### config.mk
export PLATFORM = ihp-sg13g2
export DESIGN_NAME = seg_scan_ctrl
export DESIGN_NICKNAME = d
export VERILOG_FILES = /design/src/rtl/seg_scan_ctrl.sv
export SDC_FILE = /design/constraint.sdc
export NUM_CORES = 1
export LEC_CHECK = 0
export ABC_AREA = 1
export BUFFER_PORTS_ARGS = -buffer_cell sg13g2_buf_2
export CORE_ASPECT_RATIO = 2
export CORE_MARGIN = 22
export CORE_UTILIZATION = 45
export DETAILED_ROUTE_END_ITERATION = 7
export MAX_ROUTING_LAYER = Metal4
export PLACE_DENSITY = 0.66
export SETUP_SLACK_MARGIN = 0.1
export SYNTH_ARGS = -nofsm -noshare
export SYNTH_HDL_FRONTEND = slang
export SYNTH_SLANG_ARGS = --single-unit
### constraint.sdc
create_clock -name clk -period 2.47 [get_ports clk]
set_clock_uncertainty 0.2 [all_clocks]
set_input_delay 0.247 -clock clk [delete_from_list [all_inputs] [get_ports clk]]
set_output_delay 0.247 -clock clk [all_outputs]
set_load 0.02 [all_outputs]
### src/rtl/seg_scan_ctrl.sv
// rtl/seg_scan_ctrl.sv - multiplexed 7-segment scan controller with shadow buffer
module seg_scan_ctrl #(
  parameter int NUM_DIGITS   = 4,
  parameter int DIGIT_CYCLES = 50000,
  parameter int GAP_CYCLES   = 500
) (
  input  logic                    clk,
  input  logic                    rst_n,
  input  logic                    load,
  input  logic [4*NUM_DIGITS-1:0] din,
  input  logic                    lzb_en,
  output logic [3:0]              bcd,
  output logic [NUM_DIGITS-1:0]   an,
  output logic                    frame_start,
  output logic                    load_ack,
  output logic                    pending
);

  localparam int IW   = $clog2(NUM_DIGITS);
  localparam int MAXC = (DIGIT_CYCLES > GAP_CYCLES) ? DIGIT_CYCLES : GAP_CYCLES;
  localparam int CW   = $clog2(MAXC + 1);

  typedef enum logic {ST_GAP, ST_SHOW} state_t;

  state_t                  state, state_nx;
  logic [CW-1:0]           cnt, cnt_nx;
  logic [IW-1:0]           idx, idx_nx;
  logic [4*NUM_DIGITS-1:0] shadow, shadow_nx;
  logic [4*NUM_DIGITS-1:0] active, active_nx;
  logic                    pending_nx, ack_nx, fs_nx;
  logic [3:0]              bcd_nx;
  logic [NUM_DIGITS-1:0]   an_nx;
  logic [NUM_DIGITS-1:0]   zero_from;
  logic                    all_zero;
  logic                    blank;

  always_ff @(posedge clk or negedge rst_n) begin
    if (!rst_n) begin
      state       <= ST_GAP;
      cnt         <= '0;
      idx         <= IW'(NUM_DIGITS - 1);
      shadow      <= '0;
      active      <= '0;
      pending     <= 1'b0;
      bcd         <= 4'd0;
      an          <= '0;
      frame_start <= 1'b0;
      load_ack    <= 1'b0;
    end else begin
      state       <= state_nx;
      cnt         <= cnt_nx;
      idx         <= idx_nx;
      shadow      <= shadow_nx;
      active      <= active_nx;
      pending     <= pending_nx;
      bcd         <= bcd_nx;
      an          <= an_nx;
      frame_start <= fs_nx;
      load_ack    <= ack_nx;
    end
  end

  always_comb begin
    state_nx   = state;
    cnt_nx     = cnt + 1'b1;
    idx_nx     = idx;
    shadow_nx  = shadow;
    active_nx  = active;
    pending_nx = pending;
    ack_nx     = 1'b0;
    fs_nx      = 1'b0;
    case (state)
      ST_GAP: begin
        if (cnt == CW'(GAP_CYCLES - 1)) begin
          cnt_nx   = '0;
          state_nx = ST_SHOW;
          if (idx == IW'(NUM_DIGITS - 1)) begin
            idx_nx = '0;
            fs_nx  = 1'b1;
            if (pending) begin
              active_nx  = shadow;
              pending_nx = 1'b0;
              ack_nx     = 1'b1;
            end
          end else begin
            idx_nx = idx + 1'b1;
          end
        end
      end
      default: begin
        if (cnt == CW'(DIGIT_CYCLES - 1)) begin
          cnt_nx   = '0;
          state_nx = ST_GAP;
        end
      end
    endcase
    // A load coinciding with the apply lands in shadow after the old value moves to active
    if (load) begin
      shadow_nx  = din;
      pending_nx = 1'b1;
    end
  end

  // Outputs are derived from next-state values so a freshly applied frame shows at once
  always_comb begin
    zero_from = '0;
    all_zero  = 1'b1;
    for (int i = NUM_DIGITS - 1; i >= 0; i--) begin
      all_zero     = all_zero & (active_nx[4*i +: 4] == 4'd0);
      zero_from[i] = all_zero;
    end
    blank  = lzb_en && (idx_nx != '0) && zero_from[idx_nx];
    bcd_nx = bcd;
    an_nx  = '0;
    if (state_nx == ST_SHOW) begin
      bcd_nx = active_nx[{idx_nx, 2'b00} +: 4];
      if (!blank)
        an_nx = {{(NUM_DIGITS-1){1'b0}}, 1'b1} << idx_nx;
    end
  end

endmodule

==> out/qor.txt, run 1 <==
status = finished, violations left
failing checks = max-fanout violations
clock network fraction of total power = 0.475
Area growth, synth to finish = 27.8%
Distinct cells, synth = 27
WL Metal4 = 425 microns
Compound-Gate Fraction of Synth Area = 0.0841
routed wl Metal3 = 2790 microns
net load switching power = 0.000374 W
mux contribution to synthesized area = 0.0147
NumNets Final = 382
CTS tree = built
startpoint types = register
Port Buffers = 30
WL final = 8320 microns
Final period util = 0.849
cell internal pwr = 0.00238 W
fin worst setup slack = 0.374 ns
f_max = 0.477 GHz
Antenna Nets Post-Route = 0
Site Rows = 39
first-pass GRT wire length = 13,400 microns
RSZ-0062 raised after global routing = false
Initial DRC Count = 104
slowest stage cell, crit path = dfrbpq_1
fin crit period = 2.10 ns
wl on Metal2 = 5110 microns
Remaining DRCs = 0
tap cells = 0
FF+latch count, synth = 62
die width = 118 microns
vias in the first global route = 2,060
Hold Worst Slack = 0.0109 ns
Syn Inst Count = 282
H-Tree Depth = 4
Filler cells = 571
final hold viol count = 0
Combinational Power Share = 0.024
XOR/XNOR Fraction of Synth Area = 0.0235
cell area power density = 436 nW/um^2
Worst Path Arrival = 2.07 ns
post-synthesis simple-gate area fraction = 0.198
Clock Latency Late Sink = 0.29 ns
DR vias = 2,077
Top delay family on crit path = simple AND/OR/NAND/NOR gates
post-synthesis sequential area ratio = 0.615
pre-CTS setup slack = 0.375 ns
Most common cell on crit path = nand2_1
Worst EP required = 2.44 ns
Clock Tree Root = buf_8
die span in y = 192 microns
Tot GR Track Use = 0.0803
worst vdd ir = 3.82 mV
diode count = 0
worst-margin pin slew = 0.246 ns
Setup Total Neg Slack = 0 ns
Reg power frac = 0.501
via/cell ratio = 5.74
max-fanout violation count = 1
CTS max path bufs = 2
Die ar. = 22,700 sq um
critical path endpoint category = register
largest net degree at the start of global routing = 17
Slew HR = 0.902
worst-path cell chain = nand2_2 > nor2_1 > nand3_1 > nor3_2 > nand3_1 > buf_1 > buf_1 > nand2_1 > nand2_1 > nor2b_1 > nand3_1 > nand2_1 > nand2_1 > nand2_1 > a21oi_1
Static Leak = 335 nW
I/O pins = 31
GP Congestion = 0.626
wire length per cell = 23.0 microns
Mean Syn Cell Area = 17.5 sq um
CTS Buf Count = 17
min-delay worst type = input port to register
syn_nets = 302
switch share = 0.136
Crit path buffers/inverters = 2
Slew Limit Fails = 0
crit path kind = register to register
Cell Count, Final, Fillers Out = 362
Mapped Area = 4940 sq um
crit-path max FO = 7
GRT overflow = 0
share of cells above drive strength 1 = 0.174
antenna violations before repair = 0
Post-Place Cells = 326
core area = 10,900 sq um
CTS sink count = 62
setup violators final = 0
Max-Cap Viols = 0
Crit path largest cell delay = 0.22 ns
largest family of logic cells by synthesized area = simple AND/OR/NAND/NOR gates
Initial Utilization = 0.453
drt pass-1 iters = 5
HPWL after DPL = 6610 microns
clock slew at the register clock pins of the worst setup and hold paths = 0.03 ns
Synth Warn # = 1
power by group through the flow:
stage / Sequential, W / Clock, W / Combinational [W]
detailed placement: 0.00139 / 0 / 0.0000508
CTS: 0.00138 / 0.00133 / 0.0000673
floorplan: 0.00139 / 0 / 0.0000198
finish: 0.00138 / 0.00131 / 0.0000661
global placement: 0.00139 / 0 / 0.0000500
global route: 0.00138 / 0.00137 / 0.0000743
cell usage after synthesis:
cell type,n,area [sq um]
nor2b_1,2,18.1
nand3_1,6,54.4
a22oi_1,3,32.5
and3_1,1,12.7
o21ai_1,23,209
nand2_1,52,377
nand4_1,6,65.3
a221oi_1,3,43.5
nand2_2,5,54.4
nor3_2,2,32.7
nor2_1,26,189
a21o_1,1,12.7
nor3_1,9,81.6
inv_4,1,10.9
nor2_2,3,32.7
xor2_1,1,14.5
dfrbpq_1,62,3040
inv_2,4,29.0
buf_8,2,47.2
inv_1,36,196
nor4_1,3,32.7
mux2_1,4,72.6
xnor2_1,7,102
buf_1,3,21.8
a21oi_1,13,118
buf_4,1,14.5
nand2b_1,3,27.2
worst reg2reg max path: stages (launching register included):
cell and delay, ns:
dfrbpq_1 0.22, nand2_2 0.10, nor2_1 0.08, nand3_1 0.15, nor3_2 0.20, nand3_1 0.22, buf_1 0.13, buf_1 0.13
nand2_1 0.05, nand2_1 0.11, nor2b_1 0.08, nand3_1 0.09, nand2_1 0.05, nand2_1 0.05, nand2_1 0.06, a21oi_1 0.07
area by class of cell:
class | instances | area [sq um] | share of cell area
inverters | 41 | 236 | 0.0374
multi-input cells | 173 | 1580 | 0.251
flip-flops and latches | 62 | 3040 | 0.481
clock inverters | 2 | 10.9 | 0.00172
clock buffers | 17 | 749 | 0.119
repair buffers | 67 | 697 | 0.110
worst paths after layout:
kind | slack [ns] | endpoint | from | depth (start not counted)
setup / recovery | 0.37 | an[2] | cnt[6] | 15
hold / removal | 0.01 | shadow[14] | load | 2
setup reg to reg | 0.37 | an[2] | cnt[6] | 15
hold reg to reg | 0.10 | shadow[12] | shadow[12] | 2
max in group asynchronous | 1.14 | active[5] | rst_n | 5
min in group asynchronous | 0.34 | shadow[8] | rst_n | 2
what timing repair did:
action | CTS | global route
resized for setup | 0 | 0
setup buffers | 0 | 0
hold buffers | 17 | 0
hold endpoints to repair | 19 | 0
metal layers:
layer	part of all wire	vias up	GRT usage
Metal3	0.33	66	0.0678
Metal4	0.051	0	0.00279
Metal1	-	1133	-
Metal2	0.61	878	0.175
Metal5	0	-	-
cell families after synthesis:
family                    count (synthesis)
AOI/OAI and AO/OA                        43
xor gates and xnor gates                  8
buffers and inverters                    47
DFF                                      62
muxes                                     4
and+or+nand+nor                         118
placed cells by master (no fill, tap or decap):
cell type / instances
dfrbpq_1: 62
nand2_1: 52
inv_1: 38
buf_2: 31
nor2_1: 26
o21ai_1: 23
buf_1: 19
dlygate4sd3_1: 17
buf_16: 16
a21oi_1: 13
nor3_1: 9
xnor2_1: 7
nand3_1: 6
nand4_1: 6
nand2_2: 5
inv_2: 4
mux2_1: 4
nor2_2: 3
nor4_1: 3
nand2b_1: 3
a221oi_1: 3
a22oi_1: 3
nor3_2: 2
nor2b_1: 2
inv_4: 1
and3_1: 1
xor2_1: 1
a21o_1: 1
buf_8: 1
flip-flops by register name (all words and copies together), names as in the netlist:
signal and cells:
shadow 16, bcd 4, state 1, load_ack 1
idx 2, an 4, cnt 16, frame_start 1
pending 1, active 16
metrics by stage:
stage	power [W]	area, sq um	util
after floorplan	0.00141	4940	-
after global placement	0.00144	5270	0.484
after detailed placement	0.00144	5270	0.484
after CTS	0.00278	6310	0.579
after global routing	0.00282	6310	0.579
final	0.00275	6310	0.579
(Power assumes the default switching activity.)
==> run 2: changes to the inputs <==
PLACE_DENSITY = 0.68   (was 0.66)
clock period = 1.7 ns   (was 2.47 ns; I/O delays follow)
==> out/qor.txt, run 2 (synthesis gave the netlist of run 1 again) <==
Max-Cap Viols = 0 (unchanged)
wire length per cell = 21.9 microns (was 23.0 microns)
CTS sink count = 62 (unchanged)
Setup Total Neg Slack = -0.0982 ns (was 0 ns)
Worst EP required = 1.67 ns (was 2.44 ns)
R2R depth = 14 (was 15)
largest net degree at the start of global routing = 17 (unchanged)
DR vias = 2,301 (was 2,077)
worst hold start = load (unchanged)
RSZ-0062 raised after global routing = true (was false)
most common cell after layout, fill and taps aside = buf_1 (was dfrbpq_1)
Initial DRC Count = 88 (was 104)
clock slew at the register clock pins of the worst setup and hold paths = 0.03 ns (about the same)
status = finished, violations left (unchanged)
worst vdd ir = 6.80 mV (was 3.82 mV)
Final Cell Area = 6980 sq um (was 6310 sq um)
setup violators final = 6 (was 0)
Hold Path Cell Cnt = 4 (was 2)
die span in y = 192 microns (unchanged)
drt pass-1 iters = 4 (was 5)
RR Startpoint = cnt[12] (was cnt[6])
Clock Latency Late Sink = 0.29 ns (about the same)
max-fanout violation count = 1 (unchanged)
HPWL after DPL = 7020 microns (was 6610 microns)
Worst R2R End = an[2] (unchanged)
CTS Buf Count = 17 (unchanged)
CTS max path bufs = 2 (unchanged)
biggest regs = active x16, cnt x16, shadow x16 (unchanged)
critical path endpoint category = register (unchanged)
Slew Limit Fails = 0 (unchanged)
Tot GR Track Use = 0.0868 (was 0.0803)
cell area power density = 593 nW/um^2 (was 436 nW/um^2)
placed inst area = 5570 sq um (was 5270 sq um)
NumNets Final = 433 (was 382)
vias in the first global route = 2,311 (was 2,060)
WHS Endpoint = shadow[0] (was shadow[14])
Worst Path Arrival = 1.70 ns (was 2.07 ns)
Cell Count, Final, Fillers Out = 426 (was 362)
CTS tree = built (unchanged)
Post-Place Cells = 357 (was 326)
die width = 118 microns (unchanged)
core area = 10,900 sq um (unchanged)
R2R setup slack = -0.03 ns (was 0.37 ns)
min-delay worst type = input port to register (unchanged)
fin crit period = 1.73 ns (was 2.10 ns)
GRT overflow = 0 (unchanged)
via/cell ratio = 5.40 (was 5.74)
worst-margin pin slew = 0.240 ns (was 0.246 ns)
Static Leak = 301 nW (was 335 nW)
GP Congestion = 0.614 (was 0.626)
Initial Utilization = 0.453 (unchanged)
share of cells above drive strength 1 = 0.246 (was 0.174)
I/O pins = 31 (unchanged)
crit path kind = register to register (unchanged)
Area growth, synth to finish = 41.4% (was 27.8%)
Slew HR = 0.904 (was 0.902)
crit-path max FO = 7 (unchanged)
Die ar. = 22,700 sq um (unchanged)
first-pass GRT wire length = 14,800 microns (was 13,400 microns)
diode count = 0 (unchanged)
Site Rows = 39 (unchanged)
antenna violations before repair = 0 (unchanged)
Remaining DRCs = 0 (unchanged)
H-Tree Depth = 4 (unchanged)
fin worst setup slack = -0.0281 ns (was 0.374 ns)
WL final = 9320 microns (was 8320 microns)
Antenna Nets Post-Route = 0 (unchanged)
Final period util = 1.02 (was 0.849)
f_max = 0.579 GHz (was 0.477 GHz)
tap cells = 0 (unchanged)
Port Buffers = 30 (unchanged)
Clock Tree Root = buf_8 (unchanged)
commonest non-fill, non-tap cells in the layout = 66 x buf_1, 58 x dfrbpq_1, 40 x buf_2 (was 62 x dfrbpq_1, 52 x nand2_1, 38 x inv_1)
startpoint types = register (unchanged)
failing checks = max-fanout violations, negative setup slack (was max-fanout violations)
final hold viol count = 0 (unchanged)
-- run 2: where the power goes --
part | total [W] | internal, W | switching (W)
Clock | 0.00203 | 0.00149 | 0.000533
Sequential | 0.00200 | 0.00199 | 0.00000733
Combinational | 0.000110 | 0.0000606 | 0.0000495
Total | 0.00414 | 0.00355 | 0.000589
-- run 2: through the flow --
| stage | total power, W | util | hold slack, ns | worst slack (ns) |
|---|---|---|---|---|
| 2_1_floorplan | 0.00204 | - | 0.0670 | 0.0413 |
| 3_3_place_gp | 0.00209 | 0.511 | 0.0859 | 0.00130 |
| 3_5_place_dp | 0.00209 | 0.511 | 0.0864 | -0.0753 |
| 4_1_cts | 0.00416 | 0.636 | 0.0232 | 0.00325 |
| 5_1_grt | 0.00425 | 0.641 | 0.0621 | -0.142 |
| 6_report | 0.00414 | 0.641 | 0.0240 | -0.0281 |
-- run 2: how the worst max path moves through the flow --
stage                       start     end
after CTS                 cnt[11]   an[2]
after global placement    cnt[15]   an[3]
after global routing      cnt[10]  bcd[2]
after detailed placement  cnt[12]   an[2]
after floorplan           cnt[12]   an[1]
final                     cnt[12]   an[2]
-- run 2: critical path, stage by stage (launching register included) --
cell and delay (ns):
dfrbpq_2 0.19, inv_2 0.04, nand2_2 0.05, nor2_2 0.06
nand3_1 0.12, nor3_2 0.12, nand3_1 0.12, buf_4 0.13
buf_8 0.09, nand2_2 0.04, nand3_1 0.12, nor3_2 0.13
nand2_2 0.07, nand2_2 0.05, a21oi_2 0.06
-- run 2: what timing repair did --
action                                  4_1_cts  5_1_grt
hold endpoints to repair                     19        0
endpoints found under the setup margin        9       12
gates cloned                                  0        0
hold buffers                                 21        0
pin swaps                                    16       15
setup buffers                                11        5
resized for setup                            20        7
-- run 2: final cells by class --
class	instances	area [sq um]
Clock buffer	30	844
Clock inverter	2	10.9
Fill cell	547	3920
Inverter	41	238
Multi-Input combinational cell	173	1690
Sequential cell	62	3040
Timing Repair Buffer	118	1160
-- run 2: per-layer routing --
layer,vias to the layer above,track usage,routed length (microns)
Metal5,-,-,0
Metal1,1247,-,-
Metal3,66,0.0681,2940
Metal4,0,0.00472,595
Metal2,988,0.194,5780
==> run 3: changes to the inputs <==
CELL_PAD_IN_SITES_DETAIL_PLACEMENT = 1   (was default)
CELL_PAD_IN_SITES_GLOBAL_PLACEMENT = 1   (was default)
CORE_UTILIZATION = 42   (was 45)
GPL_ROUTABILITY_DRIVEN = 0   (was default)
PLACE_DENSITY = default   (was 0.68)
PLACE_DENSITY_LB_ADDON = 0.1   (was default)
==> out/qor.txt, run 3 (synthesis gave the netlist of run 1 again) <==
status = finished, violations left (unchanged)
failing checks = max-fanout violations, negative setup slack (unchanged)
Remaining DRCs = 0 (unchanged)
crit path kind = register to register (unchanged)
startpoint types = register (unchanged)
critical path endpoint category = register (unchanged)
via/cell ratio = 5.28 (was 5.40)
Antenna Nets Post-Route = 0 (unchanged)
switch share = 0.148 (was 0.142)
final hold viol count = 0 (unchanged)
Combinational Power Share = 0.025 (was 0.027)
Crit path largest cell delay = 0.19 ns (about the same)
core area = 11,500 sq um (was 10,900 sq um)
Max-Cap Viols = 0 (unchanged)
Final period util = 1.02 (about the same)
Reg power frac = 0.481 (was 0.484)
worst vdd ir = 10.6 mV (was 6.80 mV)
pre-CTS setup slack = -0.153 ns (was -0.0753 ns)
RR Startpoint = cnt[13] (was cnt[12])
biggest regs = active x16, cnt x16, shadow x16 (unchanged)
CTS sink count = 62 (unchanged)
placed inst area = 5800 sq um (was 5570 sq um)
Worst Path Arrival = 1.70 ns (about the same)
antenna violations before repair = 0 (unchanged)
CTS tree = built (unchanged)
CTS Buf Count = 17 (unchanged)
R2R depth = 16 (was 14)
first-pass GRT wire length = 17,700 microns (was 14,800 microns)
WHS Endpoint = shadow[10] (was shadow[0])
RSZ-0062 raised after global routing = true (unchanged)
clock network fraction of total power = 0.493 (was 0.490)
die span in y = 197 microns (was 192 microns)
Area growth, synth to finish = 52.0% (was 41.4%)
WL final = 11,300 microns (was 9320 microns)
f_max = 0.577 GHz (was 0.579 GHz)
Worst EP required = 1.67 ns (about the same)
R2R setup slack = -0.03 ns (about the same)
cell internal pwr = 0.00354 W (was 0.00355 W)
setup violators final = 6 (unchanged)
Port Buffers = 30 (unchanged)
vias in the first global route = 2,606 (was 2,311)
cell area power density = 554 nW/um^2 (was 593 nW/um^2)
Die ar. = 23,800 sq um (was 22,700 sq um)
clock slew at the register clock pins of the worst setup and hold paths = 0.03 ns (about the same)
fin crit period = 1.73 ns (about the same)
crit-path max FO = 3 (was 7)
GRT overflow = 0 (unchanged)
Worst R2R End = an[2] (unchanged)
Site Rows = 40 (was 39)
Hold Path Cell Cnt = 4 (unchanged)
worst-margin pin slew = 0.251 ns (was 0.240 ns)
HPWL after DPL = 7790 microns (was 7020 microns)
NumNets Final = 486 (was 433)
Most common cell on crit path = nand2_2 (unchanged)
Slew HR = 0.900 (was 0.904)
Clock Tree Root = buf_8 (unchanged)
Slew Limit Fails = 0 (unchanged)
Final Cell Area = 7510 sq um (was 6980 sq um)
diode count = 0 (unchanged)
Clock Latency Late Sink = 0.29 ns (about the same)
Static Leak = 262 nW (was 301 nW)
DR vias = 2,530 (was 2,301)
worst hold start = load (unchanged)
wire length per cell = 23.6 microns (was 21.9 microns)
launch point of the worst path = cnt[13] (was cnt[12])
die width = 121 microns (was 118 microns)
Initial Utilization = 0.428 (was 0.453)
share of cells above drive strength 1 = 0.278 (was 0.246)
net load switching power = 0.000616 W (was 0.000589 W)
min-delay worst type = input port to register (unchanged)
Tot GR Track Use = 0.0978 (was 0.0868)
H-Tree Depth = 4 (unchanged)
I/O pins = 31 (unchanged)
CTS max path bufs = 2 (unchanged)
tap cells = 0 (unchanged)
Crit path depth = 16 (was 14)
fin worst setup slack = -0.0333 ns (was -0.0281 ns)
largest net degree at the start of global routing = 17 (unchanged)
slowest stage cell, crit path = dfrbpq_2 (unchanged)
commonest non-fill, non-tap cells in the layout = 116 x buf_1, 53 x dfrbpq_1, 40 x buf_2 (was 66 x buf_1, 58 x dfrbpq_1, 40 x buf_2)
drt pass-1 iters = 4 (unchanged)
Top delay family on crit path = simple AND/OR/NAND/NOR gates (unchanged)
Initial DRC Count = 113 (was 88)
most common cell after layout, fill and taps aside = buf_1 (unchanged)
worst-path cell chain = inv_4 > nand2_2 > nor2_2 > nand3_1 > buf_1 > buf_1 > nor2_1 > nor2b_1 > nor2_2 > buf_2 > nor2b_2 > nand3_1 > nand2_1 > nand2_2 > nand2_2 > a21oi_1 (was inv_2 > nand2_2 > nor2_2 > nand3_1 > nor3_2 > nand3_1 > buf_4 > buf_8 > nand2_2 > nand3_1 > nor3_2 > nand2_2 > nand2_2 > a21oi_2)
Crit path buffers/inverters = 4 (was 3)
max-fanout violation count = 1 (unchanged)
[run 3: worst register-to-register path: stages (launching register included)]
cell and delay (ns):
dfrbpq_2 0.19, inv_4 0.03, nand2_2 0.05, nor2_2 0.08, nand3_1 0.13, buf_1 0.10
buf_1 0.07, nor2_1 0.08, nor2b_1 0.06, nor2_2 0.07, buf_2 0.10, nor2b_2 0.11
nand3_1 0.08, nand2_1 0.07, nand2_2 0.07, nand2_2 0.06, a21oi_1 0.07
[run 3: timing repair]
item	4_1_cts	5_1_grt
endpoints found under the hold margin	19	0
pin swaps	23	19
gates resized for setup	31	29
setup buffers	29	11
endpoints found under the setup margin	9	19
hold buffers	19	0
[run 3: worst max-delay path by stage]
stage	to	slack, ns
after floorplan	an[1]	0.04
after global placement	bcd[1]	-0.12
after detailed placement	bcd[0]	-0.15
after CTS	bcd[0]	0.03
after global routing	an[2]	-0.14
final	an[2]	-0.03
[run 3: final cells by class]
cell class | instances | area [sq um]
Multi-Input combinational cell | 173 | 1740
Inverter | 41 | 258
Sequential cell | 62 | 3050
Fill cell | 737 | 4030
Clock inverter | 2 | 10.9
Clock buffer | 30 | 844
Timing Repair Buffer | 171 | 1600
[run 3: power by group through the flow]
| stage | logic, W | clock network (W) | registers [W] |
|---|---|---|---|
| 6_report | 0.000105 | 0.00205 | 0.00200 |
| 2_1_floorplan | 0.0000290 | 0 | 0.00202 |
| 3_3_place_gp | 0.0000756 | 0 | 0.00202 |
| 3_5_place_dp | 0.0000783 | 0 | 0.00202 |
| 4_1_cts | 0.000105 | 0.00208 | 0.00200 |
| 5_1_grt | 0.000117 | 0.00215 | 0.00200 |
[run 3: stage by stage]
step	setup TNS [ns]	std cells	hold slack (ns)	total power, W	utilization
after global placement	-0.548	388	0.0867	0.00209	0.503
after floorplan	0	282	0.0670	0.00204	-
final	-0.123	479	0.0338	0.00416	0.650
after detailed placement	-0.798	388	0.0934	0.00210	0.503
after global routing	-1.11	479	0.0262	0.00427	0.650
after CTS	0	468	0.00185	0.00419	0.632
[run 3: per-layer routing]
metal	track usage	routed length (microns)	part of all wire	up-vias
Metal1	-	-	-	1355
Metal2	0.214	7490	0.66	1124
Metal3	0.0802	3500	0.31	51
Metal4	0.00395	314	0.028	0
Metal5	-	0	0	-
